==> config.mk <==
export PLATFORM = ihp-sg13g2
export DESIGN_NAME = afe_chan_capture_flat
export DESIGN_NICKNAME = d
export VERILOG_FILES = /design/src/rtl/afe_chan_capture_if.sv /design/src/rtl/afe_chan_capture.sv /design/src/flat_wrapper.sv
export SDC_FILE = /design/constraint.sdc
export NUM_CORES = 1
export LEC_CHECK = 0
export BUFFER_PORTS_ARGS = -buffer_cell sg13g2_buf_2
export CORE_AREA = 18 18 184 121
export DETAILED_ROUTE_END_ITERATION = 6
export DIE_AREA = 0 0 202 139
export HOLD_SLACK_MARGIN = 0.08
export SLEW_MARGIN = 20
export SYNTH_ARGS = -nofsm -noshare
export SYNTH_HDL_FRONTEND = slang
export SYNTH_SLANG_ARGS = --single-unit
==> constraint.sdc <==
create_clock -name clk_100m -period 2 [get_ports clk_100m]
set_clock_uncertainty 0.15 [all_clocks]
set_input_delay 0.2 -clock clk_100m [delete_from_list [all_inputs] [get_ports clk_100m]]
set_output_delay 0.2 -clock clk_100m [all_outputs]
set_load 0.02 [all_outputs]
==> src/rtl/afe_chan_capture_if.sv <==
// Signal bundle between the AFE/ADS pins, the capture block and the sample buffer.
// The slave side is the capture block; the master side is whatever drives the pins.
interface afe_chan_capture_if;
   logic        afe_clk;
   logic        afe_sti;
   logic        afe_sto;
   logic        adc_busy;
   logic [15:0] adc_data;
   logic        adc_convst;
   logic [15:0] sample_data;
   logic [5:0]  sample_ch;
   logic        sample_valid;
   logic        frame_done;
   logic        capture_err;

   modport master (
      output afe_clk, afe_sti, afe_sto, adc_busy, adc_data,
      input  adc_convst, sample_data, sample_ch, sample_valid, frame_done, capture_err
   );

   modport slave (
      input  afe_clk, afe_sti, afe_sto, adc_busy, adc_data,
      output adc_convst, sample_data, sample_ch, sample_valid, frame_done, capture_err
   );
endinterface

==> src/rtl/afe_chan_capture.sv <==
// AFE readout consumer: one ADS conversion per synced AFE_CLK rise, each result strobed
// out with its channel index, followed by a frame-done pulse.
module afe_chan_capture #(
   parameter int unsigned NUM_CH     = 64,
   parameter int unsigned T_SETTLE   = 20,
   parameter int unsigned T_CONVST   = 4,
   parameter int unsigned T_BUSY_MAX = 80,
   parameter int unsigned T_FRAME_TO = 4095
) (
   input logic               clk_100m,
   input logic               clk_rst,
   afe_chan_capture_if.slave bus
);

   localparam logic [2:0] StIdle     = 3'd0;
   localparam logic [2:0] StArmed    = 3'd1;
   localparam logic [2:0] StSettle   = 3'd2;
   localparam logic [2:0] StConv     = 3'd3;
   localparam logic [2:0] StWaitBusy = 3'd4;
   localparam logic [2:0] StRead     = 3'd5;
   localparam logic [2:0] StDone     = 3'd6;

   localparam logic [11:0] FrameTo    = 12'(T_FRAME_TO);
   localparam logic [11:0] SettleLast = 12'(T_SETTLE - 1);
   localparam logic [11:0] ConvLast   = 12'(T_CONVST - 1);
   localparam logic [11:0] BusyLast   = 12'(T_BUSY_MAX - 1);
   localparam logic [5:0]  LastCh     = 6'(NUM_CH - 1);

   logic [1:0] afe_clk_sync_q, sti_sync_q, sto_sync_q, busy_sync_q;
   logic       afe_clk_prev_q, sti_prev_q, sto_prev_q;
   logic       afe_clk_rise, sti_rise, sto_rise, busy_s;

   logic [2:0]  state_q, state_d;
   logic [11:0] timer_q, timer_d;
   logic [5:0]  ch_q, ch_d;
   logic        err_q, err_d;
   logic        sto_pend_q, sto_pend_d;
   logic        busy_seen_q, busy_seen_d;
   logic        advance;

   logic        convst_q;
   logic        sample_valid_q;
   logic        frame_done_q;
   logic [15:0] sample_data_q;
   logic [5:0]  sample_ch_q;

   always_ff @(posedge clk_100m or posedge clk_rst) begin
      if (clk_rst) begin
         afe_clk_sync_q <= '0;
         sti_sync_q     <= '0;
         sto_sync_q     <= '0;
         busy_sync_q    <= '0;
         afe_clk_prev_q <= 1'b0;
         sti_prev_q     <= 1'b0;
         sto_prev_q     <= 1'b0;
      end else begin
         afe_clk_sync_q <= {afe_clk_sync_q[0], bus.afe_clk};
         sti_sync_q     <= {sti_sync_q[0], bus.afe_sti};
         sto_sync_q     <= {sto_sync_q[0], bus.afe_sto};
         busy_sync_q    <= {busy_sync_q[0], bus.adc_busy};
         afe_clk_prev_q <= afe_clk_sync_q[1];
         sti_prev_q     <= sti_sync_q[1];
         sto_prev_q     <= sto_sync_q[1];
      end
   end

   assign afe_clk_rise = afe_clk_sync_q[1] & ~afe_clk_prev_q;
   assign sti_rise     = sti_sync_q[1] & ~sti_prev_q;
   assign sto_rise     = sto_sync_q[1] & ~sto_prev_q;
   assign busy_s       = busy_sync_q[1];

   always_comb begin
      state_d     = state_q;
      timer_d     = timer_q;
      ch_d        = ch_q;
      err_d       = err_q;
      sto_pend_d  = sto_pend_q;
      busy_seen_d = busy_seen_q;
      advance     = 1'b0;

      // A clock edge while a sample is in flight is an overrun; the edge itself is dropped.
      if (afe_clk_rise && (state_q inside {StSettle, StConv, StWaitBusy, StRead, StDone})) begin
         err_d = 1'b1;
      end
      if (sto_rise && (state_q inside {StSettle, StConv, StWaitBusy, StRead})) begin
         sto_pend_d = 1'b1;
      end

      case (state_q)
         StIdle: begin
            if (sti_rise) begin
               state_d    = StArmed;
               ch_d       = '0;
               err_d      = 1'b0;
               timer_d    = '0;
               sto_pend_d = 1'b0;
            end
         end
         StArmed: begin
            if (sto_rise) begin
               state_d = StDone;
               err_d   = 1'b1;
            end else if (afe_clk_rise) begin
               state_d = StSettle;
               timer_d = '0;
            end else if (timer_q == FrameTo) begin
               state_d = StDone;
               err_d   = 1'b1;
            end else begin
               timer_d = timer_q + 12'd1;
            end
         end
         StSettle: begin
            if (timer_q == SettleLast) begin
               state_d = StConv;
               timer_d = '0;
            end else begin
               timer_d = timer_q + 12'd1;
            end
         end
         StConv: begin
            if (timer_q == ConvLast) begin
               state_d     = StWaitBusy;
               timer_d     = '0;
               busy_seen_d = 1'b0;
            end else begin
               timer_d = timer_q + 12'd1;
            end
         end
         StWaitBusy: begin
            if (busy_s) begin
               busy_seen_d = 1'b1;
            end
            // Busy never seen high by entry+2 means the conversion already finished.
            if (!busy_s && (busy_seen_q || timer_q == 12'd2)) begin
               state_d = StRead;
            end else if (timer_q == BusyLast) begin
               err_d   = 1'b1;
               advance = 1'b1;
            end else begin
               timer_d = timer_q + 12'd1;
            end
         end
         StRead: begin
            advance = 1'b1;
         end
         StDone: begin
            state_d = StIdle;
         end
         default: begin
            state_d = StIdle;
         end
      endcase

      if (advance) begin
         if (ch_q == LastCh || sto_pend_q || sto_rise) begin
            state_d = StDone;
            if (ch_q != LastCh) begin
               err_d = 1'b1;
            end
         end else begin
            ch_d    = ch_q + 6'd1;
            state_d = StArmed;
            timer_d = '0;
         end
      end

      if (sti_rise && state_q != StIdle) begin
         state_d    = StArmed;
         ch_d       = '0;
         err_d      = 1'b1;
         timer_d    = '0;
         sto_pend_d = 1'b0;
      end
   end

   always_ff @(posedge clk_100m or posedge clk_rst) begin
      if (clk_rst) begin
         state_q     <= StIdle;
         timer_q     <= '0;
         ch_q        <= '0;
         err_q       <= 1'b0;
         sto_pend_q  <= 1'b0;
         busy_seen_q <= 1'b0;
      end else begin
         state_q     <= state_d;
         timer_q     <= timer_d;
         ch_q        <= ch_d;
         err_q       <= err_d;
         sto_pend_q  <= sto_pend_d;
         busy_seen_q <= busy_seen_d;
      end
   end

   // Outputs are registered off the next state so strobes align with the state they mark.
   always_ff @(posedge clk_100m or posedge clk_rst) begin
      if (clk_rst) begin
         convst_q       <= 1'b0;
         sample_valid_q <= 1'b0;
         frame_done_q   <= 1'b0;
         sample_data_q  <= '0;
         sample_ch_q    <= '0;
      end else begin
         convst_q       <= (state_d == StConv);
         sample_valid_q <= (state_d == StRead);
         frame_done_q   <= (state_d == StDone);
         if (state_d == StRead) begin
            sample_data_q <= bus.adc_data;
            sample_ch_q   <= ch_q;
         end
      end
   end

   assign bus.adc_convst   = convst_q;
   assign bus.sample_valid = sample_valid_q;
   assign bus.frame_done   = frame_done_q;
   assign bus.sample_data  = sample_data_q;
   assign bus.sample_ch    = sample_ch_q;
   assign bus.capture_err  = err_q;

endmodule

==> src/flat_wrapper.sv <==
// flat-port wrapper written by rule: the top's interface ports become plain ports
module afe_chan_capture_flat 
#(
   parameter int unsigned NUM_CH     = 64,
   parameter int unsigned T_SETTLE   = 20,
   parameter int unsigned T_CONVST   = 4,
   parameter int unsigned T_BUSY_MAX = 80,
   parameter int unsigned T_FRAME_TO = 4095
)
  (clk_100m, clk_rst, bus_afe_clk, bus_afe_sti, bus_afe_sto, bus_adc_busy, bus_adc_data, bus_adc_convst, bus_sample_data, bus_sample_ch, bus_sample_valid, bus_frame_done, bus_capture_err);
  afe_chan_capture_if bus_i ();
  input logic clk_100m;
  input logic clk_rst;
  input wire logic [$bits(bus_i.afe_clk)-1:0] bus_afe_clk;
  input wire logic [$bits(bus_i.afe_sti)-1:0] bus_afe_sti;
  input wire logic [$bits(bus_i.afe_sto)-1:0] bus_afe_sto;
  input wire logic [$bits(bus_i.adc_busy)-1:0] bus_adc_busy;
  input wire logic [$bits(bus_i.adc_data)-1:0] bus_adc_data;
  output wire logic [$bits(bus_i.adc_convst)-1:0] bus_adc_convst;
  output wire logic [$bits(bus_i.sample_data)-1:0] bus_sample_data;
  output wire logic [$bits(bus_i.sample_ch)-1:0] bus_sample_ch;
  output wire logic [$bits(bus_i.sample_valid)-1:0] bus_sample_valid;
  output wire logic [$bits(bus_i.frame_done)-1:0] bus_frame_done;
  output wire logic [$bits(bus_i.capture_err)-1:0] bus_capture_err;
  assign bus_i.afe_clk = bus_afe_clk;
  assign bus_i.afe_sti = bus_afe_sti;
  assign bus_i.afe_sto = bus_afe_sto;
  assign bus_i.adc_busy = bus_adc_busy;
  assign bus_i.adc_data = bus_adc_data;
  assign bus_adc_convst = bus_i.adc_convst;
  assign bus_sample_data = bus_i.sample_data;
  assign bus_sample_ch = bus_i.sample_ch;
  assign bus_sample_valid = bus_i.sample_valid;
  assign bus_frame_done = bus_i.frame_done;
  assign bus_capture_err = bus_i.capture_err;
  afe_chan_capture #(.NUM_CH(NUM_CH), .T_SETTLE(T_SETTLE), .T_CONVST(T_CONVST), .T_BUSY_MAX(T_BUSY_MAX), .T_FRAME_TO(T_FRAME_TO)) u_core (.clk_100m(clk_100m), .clk_rst(clk_rst), .bus(bus_i));
endmodule
==> results of run 1 <==
-- path summary, 6_finish.rpt --
path	start	endpoint	slack (ns)
worst max-delay path	u_core.timer_q[4]	u_core.bus.sample_data[5]	0.08
worst min-delay path	u_core.sto_sync_q[1]	u_core.sto_prev_q	0.07
worst max register to register	u_core.timer_q[4]	u_core.bus.sample_data[5]	0.08
worst min register to register	u_core.sto_sync_q[1]	u_core.sto_prev_q	0.07
max in group asynchronous	clk_rst	u_core.bus.sample_ch[0]	0.79
min in group asynchronous	clk_rst	u_core.afe_clk_sync_q[0]	0.44
-- cell families (layout without fill, tap and decap cells) --
| group | after synthesis | count (layout) | share of synthesized area (%) |
|---|---|---|---|
| simple gates | 132 | 132 | 21.5 |
| mux | 23 | 23 | 7.47 |
| buf+inv | 25 | 151 | 4.68 |
| xor+xnor | 4 | 4 | 1.03 |
| flops | 60 | 60 | 51.9 |
| compound gates | 76 | 76 | 13.5 |
-- power groups by stage --
stage | Clock (uW) | Combinational, uW | Sequential [uW]
finish | 1650 | 1350 | 2140
global route | 1720 | 1450 | 2180
global placement | 0 | 1300 | 2140
detailed placement | 0 | 1290 | 2150
floorplan | 0 | 767 | 2240
CTS | 1670 | 1320 | 2140
-- timing repair --
item | CTS | global route
setup buffers | 0 | 1
endpoints found under the setup margin | 0 | 20
hold buffers | 27 | 0
hold endpoints to repair | 28 | 0
-- metal layers --
metal	share of wire, %	wire (um)
Metal5	0.0084	1
Metal2	46	5500
Metal3	53	6290
Metal4	1.2	141
-- worst register-to-register path, stage by stage, from the launching register on --
cell and delay, ns:
dfrbpq_1 0.23, buf_1 0.14, nand4_1 0.19, or4_1 0.32
a221oi_1 0.20, a221oi_1 0.13, buf_2 0.13, buf_2 0.14
mux2_1 0.16
-- cells in the mapped netlist (all sizes together) --
master,number,area (um2)
xnor2,4,58.1
and2,10,90.7
nor2b,11,99.8
mux2,23,423
a22oi,12,130
a21oi,31,281
and3,6,76.2
and4,3,45.4
nand2,26,189
or2,2,20.0
or3,2,27.2
nand2b,7,63.5
nor3,10,98.0
nor2,29,210
or4,2,29.0
a221oi,6,87.1
inv,12,65.3
buf,13,200
nand3,11,99.8
nand4,5,54.4
o21ai,22,200
nor4,6,87.1
dfrbpq,60,2940
nand3b,2,25.4
a21o,5,63.5
-- through the flow --
step	util, %	setup WS [ns]	power, uW	instances
2_1_floorplan	-	0.389	3000	320
3_3_place_gp	36.8	0.121	3440	397
3_5_place_dp	36.8	0.0616	3440	397
4_1_cts	44.0	0.0616	5120	445
5_1_grt	44.1	0.00191	5340	446
6_report	44.1	0.0821	5140	446
-- area by class of cell --
| cell class | count | area, um2 | area share [%] |
|---|---|---|---|
| sequential | 60 | 2940 | 39.5 |
| clock buffer | 17 | 749 | 10.1 |
| timing repair buffer | 118 | 1210 | 16.3 |
| multi-input combinational | 235 | 2460 | 33.0 |
| inverter | 12 | 65.3 | 0.877 |
| clock inverter | 4 | 21.8 | 0.292 |
-- registers in the layout, indices dropped and copies added (netlist names) --
register                 flops
u_core.busy_seen_q           1
u_core.afe_clk_prev_q        1
u_core.afe_clk_sync_q        2
u_core.bus.sample_ch         6
u_core.bus.sample_data      16
u_core.bus.capture_err       1
u_core.bus.sample_valid      1
u_core.ch_q                  6
u_core.bus.frame_done        1
u_core.timer_q              12
u_core.bus.adc_convst        1
u_core.state_q               3
u_core.sto_pend_q            1
u_core.sti_prev_q            1
u_core.sto_sync_q            2
u_core.busy_sync_q           2
u_core.sto_prev_q            1
u_core.sti_sync_q            2
==> impl_metrics.ini, run 1 <==
[setup_path]
r2r_cells = 8
critical_path.max_fanout = 8
cpMaxStageDelayCell = or4_1
start_kind = flip-flop
path_cells = buf_1 > nand4_1 > or4_1 > a221oi_1 > a221oi_1 > buf_2 > buf_2 > mux2_1
worstPathArrival_ns = 1.94
path_class = flip-flop to flip-flop
end_kind = flip-flop
slowest_delay_ns = 0.32
crit_buf_inv = 3
required_ns = 2.02
crit_family = simple AND/OR/NAND/NOR gates
crit_cells = 8

[timing]
slew_headroom_pct = 81.1
hold_viol_final = 0
drv_fanout = 1
rsz0062_at_grt = false
worst_pin_slew_ns = 0.474
fin_crit_sh_pct = 95.9
final.min_clock_period_ns = 1.92
slew_violations = 0
holdWs_ns = 0.0744
fin_setup_tns_ns = 0
max_freq_mhz = 521
setup_viol = 0

[power]
peakVddDrop_mv = 9.20
swShare_pct = 26.2
pwr-share-comb_pct = 26.2
internal-power_uw = 3790
leakagePower_uw = 0.651
p_clk_share_pct = 32.0
sequentialPowerShare_pct = 41.7
power_density_nw_per_um2 = 690
power_switching_uw = 1350

[layout]
syn_to_final_growth_pct = 31.5
drive_above_1_share_pct = 17.7
layout_commonest_cell = dfrbpq_1
final_area_um2 = 7450
fin_nets = 466
n_antenna_cell = 0
fillerInstances = 981
final_cell_mix = 60 x dfrbpq_1, 52 x buf_2, 38 x buf_1

[die]
coreArea_um2 = 16900
taps = 0
num_rows = 27
boundaryPins = 48
die_w_um = 202
initial_core_util_pct = 33.5
dieArea_um2 = 28100
die_height_um = 139

[detailed_routing]
detail_route.wl_per_cell_um = 26.8
viasPerCell = 6.22
drc = 0
drt-total-wl_um = 11900
drt_pass1_iterations = 4
ant_nets = 0
dr_total_vias = 2776
drtIter0Drc = 142

[global_routing]
grt_busiest_layer = Metal2
grt_overflow = 0
metal3_usage_pct = 11.1
grt_pass1_wl_um = 18700
grt_pass1_vias = 2999
grt_start_max_net_pins = 17
track_usage_pct = 5.78
grtUsagemetal2_pct = 12.1
use_metal4_pct = 0
antenna_found_initial = 0

[clocking]
clkLatencyLatePin_ns = 0.29
cts.clk_slew.worst_paths_ns = 0.03
cts_inserted_buffers = 17
cts_tree = built
h-tree-depth = 4
clockBufferDepth = 2
clkSinkCount = 60
cts_root_buf = buf_8
cts_resized = 0

[synthesis]
yosys.cell_types.count = 35
yosys_warnings = 1
syn_area_per_cell_um2 = 17.7
synth_seq_area_share_pct = 51.9
synthesis.nets = 342
syn_inst = 320
ys_ff_latch = 60
netlist_area_um2 = 5660

[place]
placed_area_um2 = 6230
io_buffers = 47
place.gp.congestion = 0.501
dpl.hpwl_um = 9120

[run_status]
run_status = finished, violations left
violations = max-fanout violations

[min_path]
hold_depth = 0
holdCritPathClass = flip-flop to flip-flop

[run]
cap_violations = 0
Power figures use the tool's default switching activity.
==> run 2, diff against run 1 <==
--- a/config.mk
+++ b/config.mk
@@ -6,10 +6,14 @@
 export NUM_CORES = 1
 export LEC_CHECK = 0
 export BUFFER_PORTS_ARGS = -buffer_cell sg13g2_buf_2
+export CELL_PAD_IN_SITES_DETAIL_PLACEMENT = 1
+export CELL_PAD_IN_SITES_GLOBAL_PLACEMENT = 1
 export CORE_AREA = 18 18 184 121
 export DETAILED_ROUTE_END_ITERATION = 6
 export DIE_AREA = 0 0 202 139
 export HOLD_SLACK_MARGIN = 0.08
+export PLACE_DENSITY_LB_ADDON = 0.1
+export SKIP_LAST_GASP = 1
 export SLEW_MARGIN = 20
 export SYNTH_ARGS = -nofsm -noshare
 export SYNTH_HDL_FRONTEND = slang
==> impl_metrics.ini, run 2 (synthesis gave the netlist of run 1 again) <==
[run_status]
run_status = finished, violations left
violations = max-fanout violations

[layout]
seq_area_um2 = 2940
final_area_um2 = 7560
utilization_pct = 44.7
n_antenna_cell = 0
multi_input_area_um2 = 2460
final_cell_mix = 59 x dfrbpq_1, 54 x buf_2, 45 x buf_1
layout_commonest_cell = dfrbpq_1
fin_nets = 477
syn_to_final_growth_pct = 33.4
drive_above_1_share_pct = 18.8
largest_register_ffs = 16
fillerInstances = 1147

[global_routing]
grt_overflow = 0
metal3_usage_pct = 12.2
grtUsagemetal2_pct = 14.1
antenna_found_initial = 0
grt_start_max_net_pins = 17
grt_pass1_wl_um = 20900
track_usage_pct = 6.61
grt_pass1_vias = 3157
use_metal4_pct = 0.0484
grt_busiest_layer = Metal2

[die]
die_w_um = 202
initial_core_util_pct = 33.5
taps = 0
coreArea_um2 = 16900
dieArea_um2 = 28100
boundaryPins = 48
num_rows = 27
die_height_um = 139

[clocking]
cts_root_buf = buf_8
cts.clk_slew.worst_paths_ns = 0.03
cts_tree = built
cts_inserted_buffers = 17
clkSinkCount = 60
h-tree-depth = 4
clockBufferDepth = 2
clkLatencyLatePin_ns = 0.30

[setup_path]
worstPathArrival_ns = 1.89
required_ns = 2.02
end_kind = flip-flop
start_kind = flip-flop
critical_path.max_fanout = 8
path_class = flip-flop to flip-flop

[detailed_routing]
dr_total_vias = 2841
detail_route.wl_per_cell_um = 29.0
drt-total-wl_um = 13200
ant_nets = 0
drc = 0
viasPerCell = 6.22
drt_pass1_iterations = 4
drtIter0Drc = 115

[timing]
worst_pin_slew_ns = 0.289
hold_viol_final = 0
slew_headroom_pct = 88.5
max_freq_mhz = 536
fin_crit_sh_pct = 93.3
slew_violations = 0
setup_viol = 0
drv_fanout = 1
final.min_clock_period_ns = 1.87

[min_path]
holdCritPathClass = flip-flop to flip-flop

[power]
peakVddDrop_mv = 9.36
power_density_nw_per_um2 = 687
leakagePower_uw = 0.600

[run]
cap_violations = 0

[place]
place.gp.congestion = 0.485
io_buffers = 47
placed_area_um2 = 6320
dpl.hpwl_um = 10200
==> run 2: final cells by class <==
| type | count | area share [%] |
|---|---|---|
| Clock buffer | 17 | 9.92 |
| Clock inverter | 4 | 0.288 |
| Inverter | 12 | 0.865 |
| Multi-Input combinational cell | 235 | 32.6 |
| Sequential cell | 60 | 38.9 |
| Timing Repair Buffer | 129 | 17.4 |
==> run 2: worst paths after layout <==
check	start	to	slack [ns]	depth (start not counted)
hold / removal	u_core.sto_sync_q[1]	u_core.sto_prev_q	0.08	0
max in group asynchronous	clk_rst	u_core.timer_q[3]	1.13	4
min in group asynchronous	clk_rst	u_core.sto_sync_q[1]	0.10	2
setup / recovery	u_core.timer_q[5]	u_core.bus.sample_data[2]	0.13	8
setup reg to reg	u_core.timer_q[5]	u_core.bus.sample_data[2]	0.13	8
hold reg to reg	u_core.sto_sync_q[1]	u_core.sto_prev_q	0.08	0
==> run 2: per-layer routing <==
layer	wire (um)	part of all wire [%]	vias up
Metal5	144	1.1	-
Metal4	117	0.88	10
Metal3	6990	53	42
Metal2	6000	45	1329
Metal1	-	-	1460
==> run 2: per-stage QoR <==
| stage | hold slack (ns) | worst slack, ns | cells | setup TNS [ns] | power (uW) |
|---|---|---|---|---|---|
| floorplan | 0.0336 | 0.389 | 320 | 0 | 3000 |
| global placement | 0.0339 | 0.0997 | 405 | 0 | 3520 |
| detailed placement | 0.0356 | 0.122 | 405 | 0 | 3510 |
| CTS | 0.0874 | 0.102 | 452 | 0 | 5230 |
| global route | 0.105 | -0.000845 | 457 | -0.000845 | 5450 |
| finish | 0.0812 | 0.134 | 457 | 0 | 5190 |
==> run 2: critical path, stage by stage (launching register included) <==
cell,delay [ns]
dfrbpq_1,0.23
nor4_2,0.21
and4_2,0.25
and3_1,0.15
nor2_1,0.06
a221oi_1,0.19
buf_4,0.18
buf_2,0.15
mux2_1,0.18
==> run 2: what timing repair did <==
action / 4_1_cts / 5_1_grt
hold buffers: 26 / 0
endpoints found under the hold margin: 26 / 0
gates resized for setup: 0 / 2
setup buffers: 0 / 5
endpoints found under the setup margin: 0 / 7
==> run 2: power breakdown <==
part	total (uW)	internal [uW]	switching, uW
clock	1660	1200	462
sequential	2150	2020	128
combinational	1380	603	778
total	5190	3820	1370
==> run 3, diff against run 2 <==
--- a/config.mk
+++ b/config.mk
@@ -11,6 +11,7 @@
 export CORE_AREA = 18 18 184 121
 export DETAILED_ROUTE_END_ITERATION = 6
 export DIE_AREA = 0 0 202 139
+export GPL_TIMING_DRIVEN = 0
 export HOLD_SLACK_MARGIN = 0.08
 export PLACE_DENSITY_LB_ADDON = 0.1
 export SKIP_LAST_GASP = 1
==> impl_metrics.ini, run 3 (synthesis gave the netlist of run 1 again) <==
[min_path]
holdCritPathClass = flip-flop to flip-flop
min_to = u_core.sto_prev_q
hold_depth = 0
hold_start = u_core.sto_sync_q[1]

[power]
peakVddDrop_mv = 21.4
leakagePower_uw = 0.599
power_density_nw_per_um2 = 682

[setup_path]
r2r-end = u_core.bus.sample_ch[0]
critical_path.max_fanout = 8
required_ns = 2.03
start_kind = flip-flop
r2r_setup_slack_ns = 0.09
path_class = flip-flop to flip-flop
r2r-start = u_core.timer_q[9]
worstPathArrival_ns = 1.94
end_kind = flip-flop
r2r_cells = 11

[global_routing]
antenna_found_initial = 0
grt_start_max_net_pins = 17
grt_pass1_vias = 3097
track_usage_pct = 6.74
grt_pass1_wl_um = 21200
grt_overflow = 0

[clocking]
cts.clk_slew.worst_paths_ns = 0.03
cts_tree = built
clkLatencyLatePin_ns = 0.29
cts_inserted_buffers = 17
clockBufferDepth = 2
clkSinkCount = 60
h-tree-depth = 4
cts_root_buf = buf_8

[timing]
drv_fanout = 1
setup_viol = 0
holdWs_ns = 0.0868
final.min_clock_period_ns = 1.91
slew_violations = 0
hold_viol_final = 0
max_freq_mhz = 523
slew_headroom_pct = 83.1
worst_pin_slew_ns = 0.424
fin_crit_sh_pct = 95.5

[layout]
n_antenna_cell = 0
drive_above_1_share_pct = 23.6
layout_commonest_cell = buf_2
stdcell_count = 457
largest_register_ffs = 16
syn_to_final_growth_pct = 35.9
fin_nets = 477
final_cell_mix = 59 x buf_2, 57 x dfrbpq_1, 37 x buf_1

[die]
die_height_um = 139
boundaryPins = 48
taps = 0
coreArea_um2 = 16900
die_w_um = 202
num_rows = 27
initial_core_util_pct = 33.5
dieArea_um2 = 28100

[place]
io_buffers = 47
dp.cells = 391
place.gp.congestion = 0.485
dpl.hpwl_um = 10000

[run_status]
violations = max-fanout violations
run_status = finished, violations left

[detailed_routing]
drt-total-wl_um = 13700
ant_nets = 0
viasPerCell = 6.24
drtIter0Drc = 152
detail_route.wl_per_cell_um = 30.0
dr_total_vias = 2852
drt_pass1_iterations = 4
drc = 0

[run]
cap_violations = 0
## run 3: cell types whose count changed in the layout (fill, tap and decap cells not counted), moves of 2 or more
cell / before / now
dfrbpq_1: 59 / 57
dfrbpq_2: 1 / 3
nor2_2: 0 / 3
nor2_1: 29 / 26
buf_1: 45 / 37
buf_16: 16 / 18
buf_2: 54 / 59
a21oi_2: 0 / 2
a21oi_1: 31 / 29
buf_4: 2 / 4
## run 3: where the power goes
group          total (uW)  internal (uW)  switching [uW]
Clock                1670           1200             467
Sequential           2140           2020             117
Combinational        1450            624             822
## run 3: per-stage QoR
stage          utilization [%]  setup TNS, ns  setup slack [ns]  area, um2  total power, uW
4_1_cts                   44.6              0          0.000381       7540             5240
3_5_place_dp              37.1          -4.65            -0.224       6260             3490
6_report                  45.5              0            0.0890       7700             5250
2_1_floorplan                -              0             0.389       5660             3000
3_3_place_gp              36.0          -7.34            -0.144       6090             3450
5_1_grt                   45.5       -0.00271          -0.00271       7700             5490
## run 3: worst max-delay path by stage
stage	slack [ns]	from	end
floorplan	0.39	clk_rst	u_core.afe_clk_prev_q
global placement	-0.14	clk_rst	u_core.timer_q[7]
detailed placement	-0.22	u_core.timer_q[4]	u_core.bus.sample_data[13]
CTS	0.0004	u_core.timer_q[4]	u_core.bus.sample_data[13]
global route	-0.003	u_core.timer_q[5]	u_core.timer_q[6]
finish	0.09	u_core.timer_q[9]	u_core.bus.sample_ch[0]
## run 3: per-layer routing
layer	track usage [%]	wire, um	part of all wire, %
Metal2	14.2	6410	47
Metal3	12.8	7220	53
Metal5	0	3	0.022
Metal4	0	67	0.49
## run 3: area by class of cell
| cell class | instances | area (um2) |
|---|---|---|
| plain buffers | 13 | 200 |
| clock buffers | 17 | 749 |
| clock inverters | 4 | 21.8 |
| fillers | 1118 | 9200 |
| inverters | 12 | 65.3 |
| multi-input cells | 235 | 2510 |
| flip-flops and latches | 60 | 2940 |
| repair buffers | 116 | 1200 |
## run 3: repair_timing
action                                 in CTS  in global routing
cloned                                      0                  0
gates resized for setup                     8                 19
endpoints found under the hold margin      26                  0
setup endpoints to repair                  28                 32
hold buffers                               26                  0
setup buffers                               6                 13
pin swaps                                   3                  9
## run 3: critical path: stages, from the launching register on
cell      delay [ns]
dfrbpq_1        0.16
buf_2           0.07
buf_2           0.12
nor3_2          0.16
and2_2          0.16
a21oi_1         0.11
nand2b_1        0.15
a221oi_1        0.17
buf_4           0.17
buf_16          0.09
buf_4           0.12
mux2_1          0.17
